==> src/rtl/rr_srdy_arbiter.sv <==
// ============================================================================
// rr_srdy_arbiter
// ----------------------------------------------------------------------------
// Round-robin arbiter that merges NUM_REQ srdy/rrdy (valid/ready) requester
// channels onto one downstream srdy/rrdy channel. A single registered output
// stage carries the winning beat together with the index of its source.
// It sustains one beat per clock with one cycle of latency. The arbiter
// rotates priority after every accepted beat. With packet locking enabled,
// it rotates after every accepted packet instead.
//
// Optional feature (compile-time macro):
//   ARB_PKT_LOCK_EN  - packet locking. It adds the in_last/out_last ports.
//                      A requester that wins the first beat of a multi-beat
//                      packet keeps the channel until it transfers the beat
//                      marked last.
//
// Ports:
//   clk       in   1               clock; all state updates on posedge
//   rst       in   1               synchronous active-high reset
//   in_srdy   in   NUM_REQ         per-requester beat valid
//   in_data   in   NUM_REQ*DATA_W  requester i data at [i*DATA_W +: DATA_W]
//   in_last   in   NUM_REQ         (ARB_PKT_LOCK_EN) last beat of packet
//   in_rrdy   out  NUM_REQ         per-requester ready; one-hot or zero
//   out_srdy  out  1               output beat valid
//   out_data  out  DATA_W          output beat data
//   out_id    out  ID_W            index of the requester that sent out_data
//   out_last  out  1               (ARB_PKT_LOCK_EN) winner's in_last
//   out_rrdy  in   1               downstream ready
// ============================================================================
module rr_srdy_arbiter #(
    parameter  int NUM_REQ = 4,
    parameter  int DATA_W  = 8,
    localparam int ID_W    = $clog2(NUM_REQ)
) (
    input  logic                      clk,
    input  logic                      rst,
    input  logic [NUM_REQ-1:0]        in_srdy,
    input  logic [NUM_REQ*DATA_W-1:0] in_data,
`ifdef ARB_PKT_LOCK_EN
    input  logic [NUM_REQ-1:0]        in_last,
`endif
    output logic [NUM_REQ-1:0]        in_rrdy,
    output logic                      out_srdy,
    output logic [DATA_W-1:0]         out_data,
    output logic [ID_W-1:0]           out_id,
`ifdef ARB_PKT_LOCK_EN
    output logic                      out_last,
`endif
    input  logic                      out_rrdy
);

    // ------------------------------------------------------------------
    // State
    // ------------------------------------------------------------------
    logic              out_srdy_q, out_srdy_d;
    logic [DATA_W-1:0] out_data_q, out_data_d;
    logic [ID_W-1:0]   out_id_q,   out_id_d;
    logic [ID_W-1:0]   ptr_q,      ptr_d;

`ifdef ARB_PKT_LOCK_EN
    typedef enum logic {
        ST_IDLE   = 1'b0,
        ST_LOCKED = 1'b1
    } state_t;

    state_t            state_q,    state_d;
    logic [ID_W-1:0]   lock_id_q,  lock_id_d;
    logic              out_last_q, out_last_d;
`endif

    // ------------------------------------------------------------------
    // Unpack the flat data bus into one word per requester
    // ------------------------------------------------------------------
    logic [DATA_W-1:0] data_arr [NUM_REQ];

    generate
        for (genvar gi = 0; gi < NUM_REQ; gi++) begin : g_unpack
            assign data_arr[gi] = in_data[gi*DATA_W +: DATA_W];
        end
    endgenerate

    // ------------------------------------------------------------------
    // Round-robin search.
    // The loop runs from the farthest offset down to offset 0. Each hit
    // overwrites the previous one, so the result is the requester
    // closest to ptr in the wrap-around scan order.
    // ------------------------------------------------------------------
    logic            rr_found;
    logic [ID_W-1:0] rr_idx;
    logic [ID_W:0]   scan_pos;
    logic [ID_W-1:0] scan_idx;

    always_comb begin
        rr_found = 1'b0;
        rr_idx   = '0;
        scan_pos = '0;
        scan_idx = '0;
        for (int k = NUM_REQ - 1; k >= 0; k--) begin
            // ptr_q < NUM_REQ and k < NUM_REQ, so a single subtraction
            // is enough to wrap the sum back into range.
            scan_pos = {1'b0, ptr_q} + (ID_W + 1)'(k);
            if (scan_pos >= (ID_W + 1)'(NUM_REQ)) begin
                scan_pos = scan_pos - (ID_W + 1)'(NUM_REQ);
            end
            scan_idx = scan_pos[ID_W-1:0];
            if (in_srdy[scan_idx]) begin
                rr_found = 1'b1;
                rr_idx   = scan_idx;
            end
        end
    end

    // ------------------------------------------------------------------
    // Grant selection and handshake
    // ------------------------------------------------------------------
    logic            sel_valid;
    logic [ID_W-1:0] sel_idx;
    logic [ID_W-1:0] sel_next;
    logic            load;
    logic            xfer;

    always_comb begin
        sel_valid = rr_found;
        sel_idx   = rr_idx;
`ifdef ARB_PKT_LOCK_EN
        // While a packet is open, only its owner may be offered the channel.
        // The owner is offered the channel even when it has no beat ready.
        if (state_q == ST_LOCKED) begin
            sel_valid = 1'b1;
            sel_idx   = lock_id_q;
        end
`endif
    end

    // The output register can take a new beat when it is empty or when it
    // is being drained in this same cycle.
    assign load = ~out_srdy_q | out_rrdy;

    always_comb begin
        in_rrdy = '0;
        if (sel_valid && load && !rst) begin
            in_rrdy[sel_idx] = 1'b1;
        end
    end

    assign xfer = sel_valid & load & ~rst & in_srdy[sel_idx];

    // Priority moves to the requester just after the winner.
    assign sel_next = (sel_idx == ID_W'(NUM_REQ - 1)) ? '0 : sel_idx + 1'b1;

    // ------------------------------------------------------------------
    // Next-state logic
    // ------------------------------------------------------------------
    always_comb begin
        out_srdy_d = out_srdy_q;
        out_data_d = out_data_q;
        out_id_d   = out_id_q;
        ptr_d      = ptr_q;
`ifdef ARB_PKT_LOCK_EN
        state_d    = state_q;
        lock_id_d  = lock_id_q;
        out_last_d = out_last_q;
`endif

        // When load is low, the output register and the pointer both hold.
        // When load is high, the register is refilled or goes empty.
        if (load) begin
            out_srdy_d = xfer;
            if (xfer) begin
                out_data_d = data_arr[sel_idx];
                out_id_d   = sel_idx;
`ifdef ARB_PKT_LOCK_EN
                out_last_d = in_last[sel_idx];
                if (in_last[sel_idx]) begin
                    // End of packet: release any lock and rotate priority.
                    state_d = ST_IDLE;
                    ptr_d   = sel_next;
                end else begin
                    // Packet continues: pin the channel to this requester.
                    // The pointer stays put until the last beat.
                    state_d   = ST_LOCKED;
                    lock_id_d = sel_idx;
                end
`else
                ptr_d = sel_next;
`endif
            end
        end
    end

    // ------------------------------------------------------------------
    // Registers
    // ------------------------------------------------------------------
    always_ff @(posedge clk) begin
        if (rst) begin
            // A beat held in the output register is dropped.
            out_srdy_q <= 1'b0;
            out_data_q <= '0;
            out_id_q   <= '0;
            ptr_q      <= '0;
`ifdef ARB_PKT_LOCK_EN
            state_q    <= ST_IDLE;
            lock_id_q  <= '0;
            out_last_q <= 1'b0;
`endif
        end else begin
            out_srdy_q <= out_srdy_d;
            out_data_q <= out_data_d;
            out_id_q   <= out_id_d;
            ptr_q      <= ptr_d;
`ifdef ARB_PKT_LOCK_EN
            state_q    <= state_d;
            lock_id_q  <= lock_id_d;
            out_last_q <= out_last_d;
`endif
        end
    end

    assign out_srdy = out_srdy_q;
    assign out_data = out_data_q;
    assign out_id   = out_id_q;
`ifdef ARB_PKT_LOCK_EN
    assign out_last = out_last_q;
`endif

endmodule
==> config.mk <==
export PLATFORM = ihp-sg13g2
export DESIGN_NAME = rr_srdy_arbiter
export DESIGN_NICKNAME = d
export VERILOG_FILES = /design/src/rtl/rr_srdy_arbiter.sv
export SDC_FILE = /design/constraint.sdc
export NUM_CORES = 1
export LEC_CHECK = 0
export ABC_AREA = 1
export BUFFER_PORTS_ARGS = -buffer_cell sg13g2_buf_1
export CORE_MARGIN = 20
export CORE_UTILIZATION = 54
export DETAILED_ROUTE_END_ITERATION = 8
export MAX_ROUTING_LAYER = Metal4
export PLACE_DENSITY_LB_ADDON = 0.05
export SYNTH_ARGS = -nofsm -noshare
export SYNTH_HDL_FRONTEND = slang
export SYNTH_SLANG_ARGS = --single-unit
==> constraint.sdc <==
create_clock -name clk -period 2 [get_ports clk]
set_input_delay 0.1 -clock clk [delete_from_list [all_inputs] [get_ports clk]]
set_output_delay 0.1 -clock clk [all_outputs]
set_load 0.01 [all_outputs]
==> impl_metrics.csv, run 1 <==
group,metric,value,unit
cts,ctsResizeCount,0,
route,wirelength,4.80,mm
pwr,leakagePower,71.8,nW
sta,drv_slew,0,
grt,track_usage,9.25,%
route,route.detailed.drc,0,
yosys,synth_top_area_cell,"dfrbpq_1",
place,place_hpwl,4.21,mm
yosys,syn_area,2120,µm²
worst_setup_path,worst-path-max-fanout,7,
cts,numCtsBuffers,3,
yosys,synth_commonest_cells,"nand2_1 (40), nor2_1 (19), nand3_1 (15)",
final_layout,multiInputGateArea,1240,µm²
worst_setup_path,arrival,1.74,ns
sta,final.min_clock_period,1.68,ns
cts,cts_hold_buf,0,
grt,grt_max_degree,9,
yosys,synth_area_leaders,"dfrbpq_1 (30%), nand2_1 (14%), nor2_1 (6.5%), nand3_1 (6.4%), nand2_2 (6.2%)",
final_layout,diodes,0,
grt,first_global_vias,1308,
cts,postCtsSetupRepairBufs,0,
route,drt_iter0_drc,39,
route,first_pass_iters,4,
worst_setup_path,crit_path_start_kind,"register",
final_layout,drive_gt1_share,14.3,%
min_path,min_path_type,"input pin to register",
sta,timing.final.crit_share,84.2,%
place,place.gp.congestion,0.722,
grt,grt_antenna_before_repair,0,
sta,fin_tns_setup,0,ns
sta,max_freq,0.594,GHz
cts,clock-sinks,13,
place,portBuffers,53,
final_layout,nNetsFinal,284,
yosys,synth_seq_area_share,30.1,%
worst_setup_path,worstPathRequired,2.05,ns
final_layout,area.sequential,637,µm²
cts,worstSkewPairLatency,0.18,ns
worst_setup_path,worstSetupEndpointType,"register",
sta,fin_hold_ws,0.105,ns
flow_run,max-cap-violations,0,
yosys,ys.flop_type,"dfrbpq_1",
yosys,synth_area_per_cell,12.3,µm²
yosys,yosysMostFrequentCell,"nand2_1",
grt,gr-total-overflow,0,
pwr,powerDensity,399,nW/µm²
floorplanning,core,3540,µm²
cts,clockBufferDepth,2,
floorplanning,rows,15,
floorplanning,tap_cells,0,
sta,final-setup-viol-count,0,
route,vias,1235,
floorplanning,die_x,103,µm
sta,slew_headroom,90.8,%
floorplanning,die_y,103,µm
yosys,yosysWarnings,1,
cts,htree_num_levels,1,
grt,grt_first_pass_wirelength,7.88,mm
route,wl_per_cell,19.7,µm
floorplanning,initial_utilization,59.8,%
sta,hold_violations,0,
yosys,synth_seq_cells,13,
sta,tightest_slew,0.230,ns
yosys,synth_cell_types,22,
pwr,peakVddDrop,5.61,mV
status,status,"finished, final reports clean",
final_layout,synthToLayoutAreaGrowth,20.2,%
sta,rsz0062_at_grt,"false",
route,postRouteAntennaNets,0,
cts,cts_tree,"built",
floorplanning,die_area,10500,µm²
yosys,netlist_instances,172,
route,viasPerCell,5.06,
worst_setup_path,path_class,"register to register",
sta,drv_fanout,0,
final_layout,fillers,191,
yosys,synth_top_cell_area_share,30.1,%
floorplanning,io_pins,54,
cts,cts-root-buf,"buf_2",
cts,clkTransAtPathRegs,0.07,ns
sta,skew,0.00707,ns
registers in the layout (all words and copies together), names as in the netlist:
register	cells
out_srdy	1
out_id	2
out_data	8
ptr_q	2
cell usage in the layout (no fill, tap or decap), drive strengths merged:
| master | netlist | routed |
|---|---|---|
| tiehi | 1 | 13 |
| xnor2 | 1 | 1 |
| xor2 | 1 | 1 |
| nor3 | 14 | 14 |
| buf | 7 | 66 |
| dfrbpq | 13 | 13 |
| nor2b | 8 | 8 |
| o21ai | 5 | 5 |
| a21oi | 8 | 8 |
| inv | 13 | 14 |
| nand2 | 52 | 52 |
| nand2b | 4 | 4 |
| nor2 | 30 | 30 |
| nand3 | 15 | 15 |
cells by family after synthesis:
kind of cell    share of synthesized area, %
compound gates                          5.57
xor+xnor                                1.37
buf+inv                                 10.9
flops                                   30.1
other cells                            0.343
simple gates                            51.7
power breakdown:
| group | switching [mW] | total, mW | internal [mW] |
|---|---|---|---|
| registers | 0.0228 | 0.448 | 0.425 |
| logic | 0.302 | 0.481 | 0.179 |
| clock network | 0.0537 | 0.0854 | 0.0317 |
worst paths after layout:
check	to	depth (start not counted)	from	slack (ns)
worst min register to register	out_data[4]	2	out_data[4]	0.31
worst max register to register	ptr_q[1]	11	ptr_q[0]	0.32
worst min-delay path	out_srdy	2	rst	0.11
worst max-delay path	ptr_q[1]	11	ptr_q[0]	0.32
worst max-delay path, stage by stage, from the launching register on:
cell	delay, ns
dfrbpq_1	0.27
buf_1	0.17
xnor2_1	0.18
a21oi_1	0.12
nand2b_1	0.10
nand2_1	0.04
nand2b_1	0.13
buf_1	0.18
nor2_2	0.15
nand2b_1	0.10
nand2_1	0.06
a21oi_1	0.07
stage by stage:
step / worst slack, ns / util, % / cell area [µm²] / power (mW) / instances
final: 0.315 / 71.8 / 2540 / 1.01 / 244
after global routing: 0.162 / 71.8 / 2540 / 1.09 / 244
after CTS: 0.321 / 71.8 / 2540 / 1.02 / 244
after detailed placement: 0.363 / 70.9 / 2510 / 0.939 / 240
after global placement: 0.426 / 70.9 / 2510 / 0.923 / 240
after floorplan: 0.758 / - / 2200 / 0.868 / 184
metal layers:
layer	part of all wire, %	vias up	global-route usage [%]	wire length (µm)
Metal5	0	-	-	0
Metal4	4.7	0	0.686	224
Metal3	41	29	8.95	1970
Metal2	54	524	18.2	2610
Metal1	-	682	-	-
cell type report:
| type | instances | area share [%] |
|---|---|---|
| Inverter | 13 | 3.00 |
| Tie cell | 13 | 3.71 |
| Timing Repair Buffer | 63 | 18.1 |
| Clock inverter | 1 | 0.214 |
| Sequential cell | 13 | 25.1 |
| Multi-Input combinational cell | 138 | 48.8 |
| Clock buffer | 3 | 1.07 |
Note: power is estimated with default switching activity, not from simulation.
==> inputs of run 2 (changes only) <==
--- a/config.mk
+++ b/config.mk
@@ -8,7 +8,7 @@
 export ABC_AREA = 1
 export BUFFER_PORTS_ARGS = -buffer_cell sg13g2_buf_1
 export CORE_MARGIN = 20
-export CORE_UTILIZATION = 54
+export CORE_UTILIZATION = 50
 export DETAILED_ROUTE_END_ITERATION = 8
 export MAX_ROUTING_LAYER = Metal4
 export PLACE_DENSITY_LB_ADDON = 0.05
==> constraint.sdc (replaced) <==
create_clock -name clk -period 1.63 [get_ports clk]
set_input_delay 0.0815 -clock clk [delete_from_list [all_inputs] [get_ports clk]]
set_output_delay 0.0815 -clock clk [all_outputs]
set_load 0.01 [all_outputs]
==> impl_metrics.csv, run 2 (same netlist as run 1, synthesis figures left out) <==
group,metric,value,unit
worst_setup_path,worstSetupEndpointType,"output port",
final_layout,layout_common_cells,"buf_1 (62), nand2_1 (40), nor2_1 (19), nand3_1 (15)",
pwr,switchingPower,469,µW
route,wl_metal4,91,µm
sta,fin_hold_ws,0.0892,ns
route,viasPerCell,4.99,
route,wl_metal3,1.96,mm
sta,timing.final.crit_share,89.6,%
cts,clock-sinks,13,
worst_setup_path,worst-path-max-fanout,8,
final_layout,multiInputGateArea,1250,µm²
worst_setup_path,worstPathRequired,1.55,ns
sta,slew_headroom,91.5,%
route,wl_metal2,2.76,mm
final_layout,synthToLayoutAreaGrowth,21.4,%
floorplanning,die_x,105,µm
cts,clockBufferDepth,2,
route,first_pass_iters,4,
pwr,cell_internal_pwr,792,µW
cts,numCtsBuffers,3,
final_layout,layout_commonest_cell,"buf_1",
grt,gr-total-overflow,0,
worst_setup_path,arrival,1.38,ns
pwr,seqPwrFrac,43.9,%
route,wl_per_cell,19.6,µm
place,portBuffers,53,
sta,hold_violations,0,
sta,tightest_slew,0.214,ns
final_layout,area.sequential,640,µm²
route,vias,1228,
flow_run,max-cap-violations,0,
route,drt_iter0_drc,62,
sta,drv_fanout,0,
pwr,comb_power_share,48.0,%
route,wirelength,4.82,mm
grt,grt_antenna_before_repair,0,
grt,track_usage,9.08,%
final_layout,fillers,230,
pwr,powerDensity,491,nW/µm²
floorplanning,io_pins,54,
cts,cts_tree,"built",
sta,drv_slew,0,
sta,fin_tns_setup,0,ns
floorplanning,die_area,11000,µm²
route,postRouteAntennaNets,0,
pwr,switching_share,37.2,%
sta,max_freq,0.685,GHz
cts,worstSkewPairLatency,0.17,ns
status,status,"finished, final reports clean",
floorplanning,initial_utilization,54.0,%
pwr,leakagePower,92.1,nW
sta,final.min_clock_period,1.46,ns
final_layout,diodes,0,
pwr,fin_total_pwr,1.26,mW
cts,cts-root-buf,"buf_2",
grt,grt_first_pass_wirelength,7.87,mm
final_layout,drive_gt1_share,15.9,%
route,route.detailed.drc,0,
final_layout,largest_reg_flops,8,
min_path,min_path_type,"input pin to register",
pwr,power.share.clock,8.2,%
route,maxUsedRoutingLayer,"Metal4",
sta,skew,0.00164,ns
floorplanning,core,3920,µm²
floorplanning,die_y,105,µm
place,place_hpwl,4.18,mm
place,place.gp.congestion,0.698,
pwr,peakVddDrop,8.18,mV
sta,final-setup-viol-count,0,
worst_setup_path,crit_path_start_kind,"register",
sta,final.setup.worst_slack,0.170,ns
floorplanning,rows,16,
cts,htree_num_levels,1,
grt,grt_max_degree,9,
cts,clkTransAtPathRegs,0.07,ns
grt,first_global_vias,1259,
place,pre_cts_ws,0.119,ns
final_layout,nNetsFinal,286,
floorplanning,tap_cells,0,
worst_setup_path,path_class,"register to output port",
cts,cts_hold_buf,0,
## run 2: power by group through the flow
stage	clock network (mW)	registers, mW	logic (mW)
finish	0.103	0.553	0.605
global route	0.116	0.557	0.687
global placement	0	0.560	0.582
detailed placement	0	0.562	0.594
floorplan	0	0.566	0.499
CTS	0.104	0.552	0.597
## run 2: final timing paths
kind	from	to	slack [ns]	cells past startpoint
max	ptr_q[0]	in_rrdy[3]	0.17	11
min	rst	ptr_q[0]	0.09	2
max reg2reg	ptr_q[0]	out_data[3]	0.20	13
min reg2reg	out_data[7]	out_data[7]	0.31	2
## run 2: timing repair
action                                 CTS  global route
resized for setup                        0             3
setup buffers                            0             2
setup endpoints to repair                0            13
endpoints found under the hold margin    0             0
## run 2: final cells by class
class | count | share of cell area [%]
tie | 13 | 3.67
clock inverter | 1 | 0.212
inverter | 13 | 2.97
sequential | 13 | 24.9
timing repair buffer | 65 | 18.6
clock buffer | 3 | 1.06
multi-input combinational | 138 | 48.6
## run 2: layer usage
metal   global-route usage [%]  vias to the layer above
Metal3                    9.07                       28
Metal5                       -                        -
Metal1                       -                      686
Metal2                    18.2                      514
Metal4                       0                        0
## run 2: per-stage QoR
step | instances | util [%] | instance area, µm²
floorplan | 184 | - | 2200
global placement | 240 | 64.1 | 2510
detailed placement | 240 | 64.1 | 2510
CTS | 244 | 64.9 | 2540
global route | 246 | 65.5 | 2570
finish | 246 | 65.5 | 2570
## run 2: worst max-delay path, stage by stage (launching register included)
cell and delay (ns):
dfrbpq_2 0.27, xnor2_1 0.17, nand2_2 0.09, nand2_2 0.05, nand2_2 0.05, nand2_1 0.04, nand2_1 0.06, nand2_2 0.06
buf_2 0.13, nand2_1 0.12, nor2_1 0.07, buf_1 0.11
